## config.mk

```make
export PLATFORM = ihp-sg13g2
export DESIGN_NAME = unidade_muldiv
export DESIGN_NICKNAME = d
export VERILOG_FILES = /design/src/rtl/unidade_muldiv.sv
export SDC_FILE = /design/constraint.sdc
export NUM_CORES = 2
export LEC_CHECK = 0
export BUFFER_PORTS_ARGS = -buffer_cell sg13g2_buf_2
export CELL_PAD_IN_SITES_DETAIL_PLACEMENT = 1
export CELL_PAD_IN_SITES_GLOBAL_PLACEMENT = 2
export CORE_MARGIN = 30
export CORE_UTILIZATION = 40
export DETAILED_ROUTE_END_ITERATION = 7
export PLACE_DENSITY_LB_ADDON = 0.1
export SYNTH_ARGS = -nofsm -noshare
export SYNTH_HDL_FRONTEND = slang
export SYNTH_SLANG_ARGS = --single-unit
```

## constraint.sdc

```tcl
create_clock -name clk -period 7.2 [get_ports clk]
set_input_delay 1.8 -clock clk [delete_from_list [all_inputs] [get_ports clk]]
set_output_delay 1.8 -clock clk [all_outputs]
set_load 0.01 [all_outputs]
```

## src/rtl/unidade_muldiv.sv

```systemverilog
// Iterative RV64M multiply/divide unit: shift-add multiply and restoring divide, one bit per cycle.
// Operand magnitudes are processed unsigned; the sign is re-applied in FIX.
module unidade_muldiv #(
  parameter int unsigned WIDTH = 64
) (
  input  logic             clk,
  input  logic             Reset,
  input  logic             start,
  input  logic [2:0]       op,
  input  logic [WIDTH-1:0] a,
  input  logic [WIDTH-1:0] b,
  output logic             busy,
  output logic             done,
  output logic [WIDTH-1:0] result
);

  localparam int unsigned CNT_W = $clog2(WIDTH) + 1;
  localparam int unsigned PW    = 2 * WIDTH;
  localparam logic [WIDTH-1:0] MIN_VAL = {1'b1, {(WIDTH-1){1'b0}}};

  typedef enum logic [1:0] {IDLE, CALC, FIX, DONE} state_t;

  state_t           state;
  logic [2:0]       op_r;
  logic [PW-1:0]    prod;
  logic [WIDTH-1:0] rem;
  logic [WIDTH-1:0] quo;
  logic [WIDTH-1:0] opnd_b;
  logic             neg_q;
  logic             neg_r;
  logic             special;
  logic [CNT_W-1:0] cnt;

  logic             sgn_a, sgn_b, a_neg, b_neg, b_zero, ovf, special_c;
  logic [WIDTH-1:0] a_mag, b_mag, spec_val;
  logic [WIDTH:0]   mul_sum, shifted;
  logic             ge;
  logic [PW-1:0]    prod_fix;
  logic [WIDTH-1:0] q_fix, r_fix, fix_val;

  // Operand decode for an incoming request.
  always_comb begin
    sgn_a     = (op == 3'd1) || (op == 3'd2) || (op == 3'd4) || (op == 3'd6);
    sgn_b     = (op == 3'd1) || (op == 3'd4) || (op == 3'd6);
    a_neg     = sgn_a & a[WIDTH-1];
    b_neg     = sgn_b & b[WIDTH-1];
    a_mag     = a_neg ? (~a + WIDTH'(1)) : a;
    b_mag     = b_neg ? (~b + WIDTH'(1)) : b;
    b_zero    = (b == '0);
    ovf       = sgn_b & op[2] & (a == MIN_VAL) & (b == '1);
    special_c = op[2] & (b_zero | ovf);
    spec_val  = '0;
    if (b_zero) spec_val = op[1] ? a : '1;
    else        spec_val = op[1] ? '0 : a;
  end

  // One iteration step for each algorithm.
  always_comb begin
    mul_sum = {1'b0, prod[PW-1:WIDTH]} + (prod[0] ? {1'b0, opnd_b} : '0);
    shifted = {rem, quo[WIDTH-1]};
    ge      = (shifted >= {1'b0, opnd_b});
  end

  // Sign correction and result selection.
  always_comb begin
    prod_fix = neg_q ? (~prod + PW'(1)) : prod;
    q_fix    = neg_q ? (~quo + WIDTH'(1)) : quo;
    r_fix    = neg_r ? (~rem + WIDTH'(1)) : rem;
    fix_val  = '0;
    if (special)          fix_val = quo;
    else if (op_r[2])     fix_val = op_r[1] ? r_fix : q_fix;
    else if (op_r == 3'd0) fix_val = prod_fix[WIDTH-1:0];
    else                  fix_val = prod_fix[PW-1:WIDTH];
  end

  always_ff @(posedge clk) begin
    if (Reset) begin
      state   <= IDLE;
      busy    <= 1'b0;
      done    <= 1'b0;
      result  <= '0;
      op_r    <= '0;
      prod    <= '0;
      rem     <= '0;
      quo     <= '0;
      opnd_b  <= '0;
      neg_q   <= 1'b0;
      neg_r   <= 1'b0;
      special <= 1'b0;
      cnt     <= '0;
    end else begin
      case (state)
        IDLE, DONE: begin
          done <= 1'b0;
          if (start) begin
            op_r    <= op;
            cnt     <= '0;
            busy    <= 1'b1;
            neg_q   <= a_neg ^ b_neg;
            neg_r   <= a_neg;
            prod    <= {WIDTH'(0), a_mag};
            rem     <= '0;
            opnd_b  <= b_mag;
            special <= special_c;
            if (special_c) begin
              quo   <= spec_val;
              state <= FIX;
            end else begin
              quo   <= a_mag;
              state <= CALC;
            end
          end else begin
            state <= IDLE;
          end
        end
        CALC: begin
          cnt <= cnt + CNT_W'(1);
          if (!op_r[2]) begin
            prod <= {mul_sum, prod[WIDTH-1:1]};
          end else begin
            rem <= ge ? WIDTH'(shifted - {1'b0, opnd_b}) : shifted[WIDTH-1:0];
            quo <= {quo[WIDTH-2:0], ge};
          end
          if (cnt == CNT_W'(WIDTH - 1)) state <= FIX;
        end
        FIX: begin
          result <= fix_val;
          busy   <= 1'b0;
          done   <= 1'b1;
          state  <= DONE;
        end
        default: state <= IDLE;
      endcase
    end
  end

endmodule

```

### Word level (Yosys, flattened, before mapping)

Cells that the tools add are included.

* add/subtract/negate cells: 8
* magnitude comparators: 1
* muxes and demuxes: 33
* eq/ne operators: 14
* reductions and logical operators: 16
* bitwise gates (word level): 13

Operators by type and width (count)
* $mux W64: 18
* $mux W128: 3
* $add A64 B1 Y64 const B: 4
* $not A64 Y64: 4
* $pmux W128 S2: 1
* $pmux W64 S2: 2
* $add A128 B1 Y128 const B: 1
* $eq A64 B64 Y1 const B: 2
* $not A128 Y128: 1
* $add A64 B64 Y65: 1
* $ge A65 B64 Y1: 1
* $logic_not A64 Y1: 1
* $sub A64 B64 Y64: 1
* $pmux W7 S2: 1
* $ne A2 B2 Y1 const B: 4
* $add A7 B1 Y7 const B: 1
* $eq A7 B6 Y1 const B: 1
* $mux W7: 1
* $and A1 B1 Y1: 6
* $eq A3 B3 Y1 const B: 2
* $mux W2: 3
* $pmux W2 S3: 1
* $reduce_and A2 Y1: 3
* $reduce_and A3 Y1: 2
* 13 further kinds: 20

* output and inout bits: 66
* input port bits: 134
* bits in registers: 401

### Logic depth before layout (Yosys ltp)

* depth in word-level cells: 11
* gate-level depth with buffers: 29
* depth with buffers taken out: 20

### Least setup slack after synthesis

Ideal clock, no wire load.

* kind: in2reg
* from: in b[0]
* to: reg quo[10]
* buffers on the path: 10
* path slack: 2.266 ns
* required time: 7.062 ns
* arrival: 4.796 ns
* stages on the path: 27
* path through: buf_4 -> nor4_2 -> and4_1 -> buf_2 -> nand4_1 -> nand2b_1 -> or3_1 -> nor4_2 -> nand4_1 -> buf_4 -> nor4_2 -> and2_1 -> buf_2 -> nand3_1 -> buf_2 -> or3_1 -> or2_1 -> buf_2 -> nor3_2 -> buf_8 -> nand2_1 -> nand2_1 -> buf_8 -> buf_8 -> buf_8 -> mux2_1 -> a221oi_1

* longest elaborated chain between the ends: 7

Ends and longest elaborated chain
* start, declared: line 11 `input logic [WIDTH-1:0] b,`
* $eq A64 B64 Y1: line 50 `ovf = sgn_b & op[2] & (a == MIN_VAL) & (b == '1);`
* $and A1 B1 Y1: line 50
* $or A1 B1 Y1: line 51 `special_c = op[2] & (b_zero | ovf);`
* $and A1 B1 Y1: line 51
* $mux W64 (*): line 105 `if (special_c) begin`
* $mux W64 (*): line 95 `if (start) begin`
* $pmux W64 S2 (*): line 92 `case (state)`
* end signal, assigned: line 106 `quo <= spec_val;`
* end signal, assigned: line 109 `quo <= a_mag;`
* end signal, assigned: line 122 `quo <= {quo[WIDTH-2:0], ge};`
* end, declared: line 27 `logic [WIDTH-1:0] quo;`

Mark *: on every way between the ends. The rest lies on a longest branch, timed or not. The select of a mux whose other input is x is not followed.
A chain may end at the register's enable or synchronous reset.

### Final worst setup path

* from: in b[2]
* to: reg quo[53]

Same word-level chain as after synthesis.

==> flow_metrics.py <==
metrics = {
    "worst_setup_path": {
        "worstPathRequired_ns": 7.38,
        "startpoint_type": "input port",
        "reg2regPathDepth": 24,
        "crit_fanout": 8,
        "critPathKind": "in2reg",
        "cp.arrival_ns": 6.20,
        "cp-end-kind": "flip-flop",
    },
    "layout": {
        "n_antenna_cell": 0,
        "register_area_um2": 19600,
        "drive_above_1_share": 0.0476,
        "fillers": 13500,
        "stdcell_count": 6309,
        "nets": 6438,
        "stdcell_area_um2": 77200,
        "area_growth_pct": 6.38,
        "multi_input_area_um2": 44800,
        "fin_util": 0.429,
    },
    "global_route": {
        "grt_pass1_vias": 42500,
        "grt_max_degree": 9,
        "grt_pass1_wl_mm": 331,
        "antenna_found_initial": 0,
        "gr-total-overflow": 0,
        "track_usage": 0.122,
    },
    "yosys": {
        "yosys_warnings": 1,
        "ys_ff_latch": 401,
        "synth_area_um2": 72600,
        "ys_seq_area_frac": 0.271,
        "ys.flop_type": "dfrbpq_1",
        "netlist-cell-type-count": 37,
        "postSynthCellCount": 6006,
        "syn_avg_cell_area_um2": 12.1,
    },
    "floorplan": {
        "core_area_um2": 180000,
        "io-pin-count": 200,
        "die_h_um": 486,
        "rows": 112,
        "die_area_um2": 236000,
        "fp.dieW_um": 486,
        "tap_cells": 0,
        "start_util": 0.403,
    },
    "timing": {
        "timing.fmax_ghz": 0.166,
        "finalSetupTns_ns": 0,
        "rsz0062_at_grt": "no",
        "period_share": 0.837,
        "period_needed_ns": 6.03,
        "slew_viol_final": 0,
        "setup_violations": 0,
        "finalHoldViolCount": 0,
        "finClkSkew_ns": 0.0107,
        "worstMarginPinSlew_ns": 0.875,
        "drv_fanout": 0,
        "maxSlewHeadroom": 0.651,
    },
    "clocking": {
        "clkSlewWorstSetupHoldPaths_ns": 0.03,
        "clk_latency_ns": 0.31,
        "cts_resized": 0,
        "hold_buffers": 0,
        "root_buffer": "buf_16",
        "tritoncts": "done",
        "cts.path.max_buffers": 3,
        "numClockSinks": 401,
        "cts_setup_buffers": 0,
        "cts_htree_levels": 3,
        "numCtsBuffers": 60,
    },
    "power": {
        "ir_worst_vdd_mv": 4.98,
        "p_leak_nw": 6130,
        "total_power_mw": 7.59,
        "p_per_area_nw_per_um2": 98.3,
    },
    "route": {
        "metal4WireLength_mm": 6.36,
        "dr.first_iter.drc_count": 2231,
        "vias": 40500,
        "dr.pass1.iters": 5,
        "post-route-drc-count": 0,
        "post_drt_wl_per_cell_um": 36.2,
        "postRouteAntennaNets": 0,
        "wirelength_mm": 229,
        "routed_via_density": 6.41,
        "wl_metal2_mm": 108,
        "route.metal3.wl_mm": 114,
    },
    "placement": {
        "portBuffers": 199,
        "dp.final_hpwl_mm": 192,
        "routabilityCongestion": 0.514,
        "dpl-instance-area_um2": 74200,
        "dp.cells": 6242,
    },
    "run_status": {
        "outcome": "finished, final reports clean",
    },
    "flow_run": {
        "max_cap_viol_count": 0,
    },
    "hold_path": {
        "min_path_type": "reg2reg",
        "worstHoldPathCells": 2,
    },
}
[registers in the layout (all words and copies together), names as in the netlist]
name	flops
done	1
opnd_b	64
rem	64
cnt	7
prod	128
result	64
neg_r	1
op_r	3
special	1
state	2
neg_q	1
quo	64
busy	1
[metrics by stage]
step	hold slack, ns	worst slack (ns)
after floorplan	0.273	2.27
after global routing	0.302	0.876
final	0.285	1.17
after CTS	0.287	1.23
after global placement	0.274	0.941
after detailed placement	0.280	0.840
[routing by layer]
layer / global-route usage / part of all wire / vias to the layer above
Metal1: - / - / 20500
Metal4: 0.00383 / 0.028 / 4
Metal5: 0 / 0.00010 / -
Metal3: 0.220 / 0.50 / 697
Metal2: 0.267 / 0.47 / 19300
[cell type report]
| class | count | share of cell area |
|---|---|---|
| tie | 401 | 0.0377 |
| timing repair buffer | 760 | 0.0762 |
| clock buffer | 66 | 0.0388 |
| multi-input combinational | 4507 | 0.580 |
| sequential | 401 | 0.254 |
| inverter | 173 | 0.0123 |
| clock inverter | 1 | 0.0000705 |
[synthesized netlist by cell type (20+ instances only)]
cell type | number | area, um2
buf_2 | 64 | 581
nand2b_1 | 123 | 1120
and2_1 | 68 | 617
xor2_1 | 176 | 2550
nand4_1 | 65 | 708
or3_1 | 43 | 546
a22oi_1 | 112 | 1220
buf_1 | 822 | 5970
nand2_1 | 592 | 4300
inv_1 | 172 | 936
nand3_1 | 115 | 1040
mux2_1 | 49 | 889
nor2_1 | 763 | 5540
a21o_1 | 101 | 1280
xnor2_1 | 439 | 6370
nor3_1 | 188 | 1710
dfrbpq_1 | 401 | 19600
nor2b_1 | 104 | 943
or2_1 | 93 | 844
a21oi_1 | 468 | 4250
nor4_1 | 68 | 740
o21ai_1 | 648 | 5880
buf_4 | 31 | 450
a221oi_1 | 202 | 2930
or4_1 | 20 | 290
[final timing paths]
check | start | end | slack, ns
min reg2reg | result[11] | result[11] | 0.28
max | b[2] | quo[53] | 1.17
min | result[11] | result[11] | 0.28
max reg2reg | quo[63] | rem[14] | 2.27
[logic make-up after synthesis]
family / share of synthesized area
other: 0.000100
xor gates and xnor gates: 0.123
DFF: 0.271
and+or+nand+nor: 0.268
AOI/OAI and AO/OA: 0.214
muxes: 0.0123
buffers and inverters: 0.112
[report_power, final]
part,switching [mW],internal (mW)
clock network,0.765,1.33
logic,1.26,0.662
registers,0.247,3.31
total,2.27,5.31
[cell usage in the layout (no fill, tap or decap)]
cell	instances
tiehi	401
or2_1	93
o21ai_1	648
buf_2	204
dfrbpq_1	401
a221oi_1	202
a22oi_1	112
mux2_1	49
nor4_2	12
or3_1	43
nand2b_1	123
nand2_2	1
and4_1	8
nor4_1	68
nand3b_1	18
nor3_2	8
nand4_1	65
xnor2_1	439
nor3_1	188
buf_16	66
a21o_1	101
nor2b_2	1
inv_4	1
nand3_1	115
and3_1	15
xor2_1	176
nand2b_2	6
and2_1	68
a21oi_1	468
nor2b_1	104
nor2_1	763
or4_1	20
inv_1	173
nor2_2	1
buf_1	556
nand2_1	592
[worst max-delay path: stages]
cell and delay (ns):
buf_2 0.14, nor4_2 0.20, and4_1 0.23, nand4_1 0.20, nand2b_1 0.18, or3_1 0.17, nor4_2 0.18, nand4_1 0.17
buf_1 0.23, nor4_2 0.19, and2_1 0.15, nand3_1 0.19, or3_1 0.20, or2_1 0.14, nor3_2 0.31, buf_1 0.27
buf_1 0.20, buf_1 0.15, buf_1 0.15, buf_1 0.18, a21o_1 0.14, o21ai_1 0.05, mux2_1 0.12, a21oi_1 0.08
nand2_1 0.06, a21oi_1 0.09
Note: power is estimated with default switching activity, not from simulation.
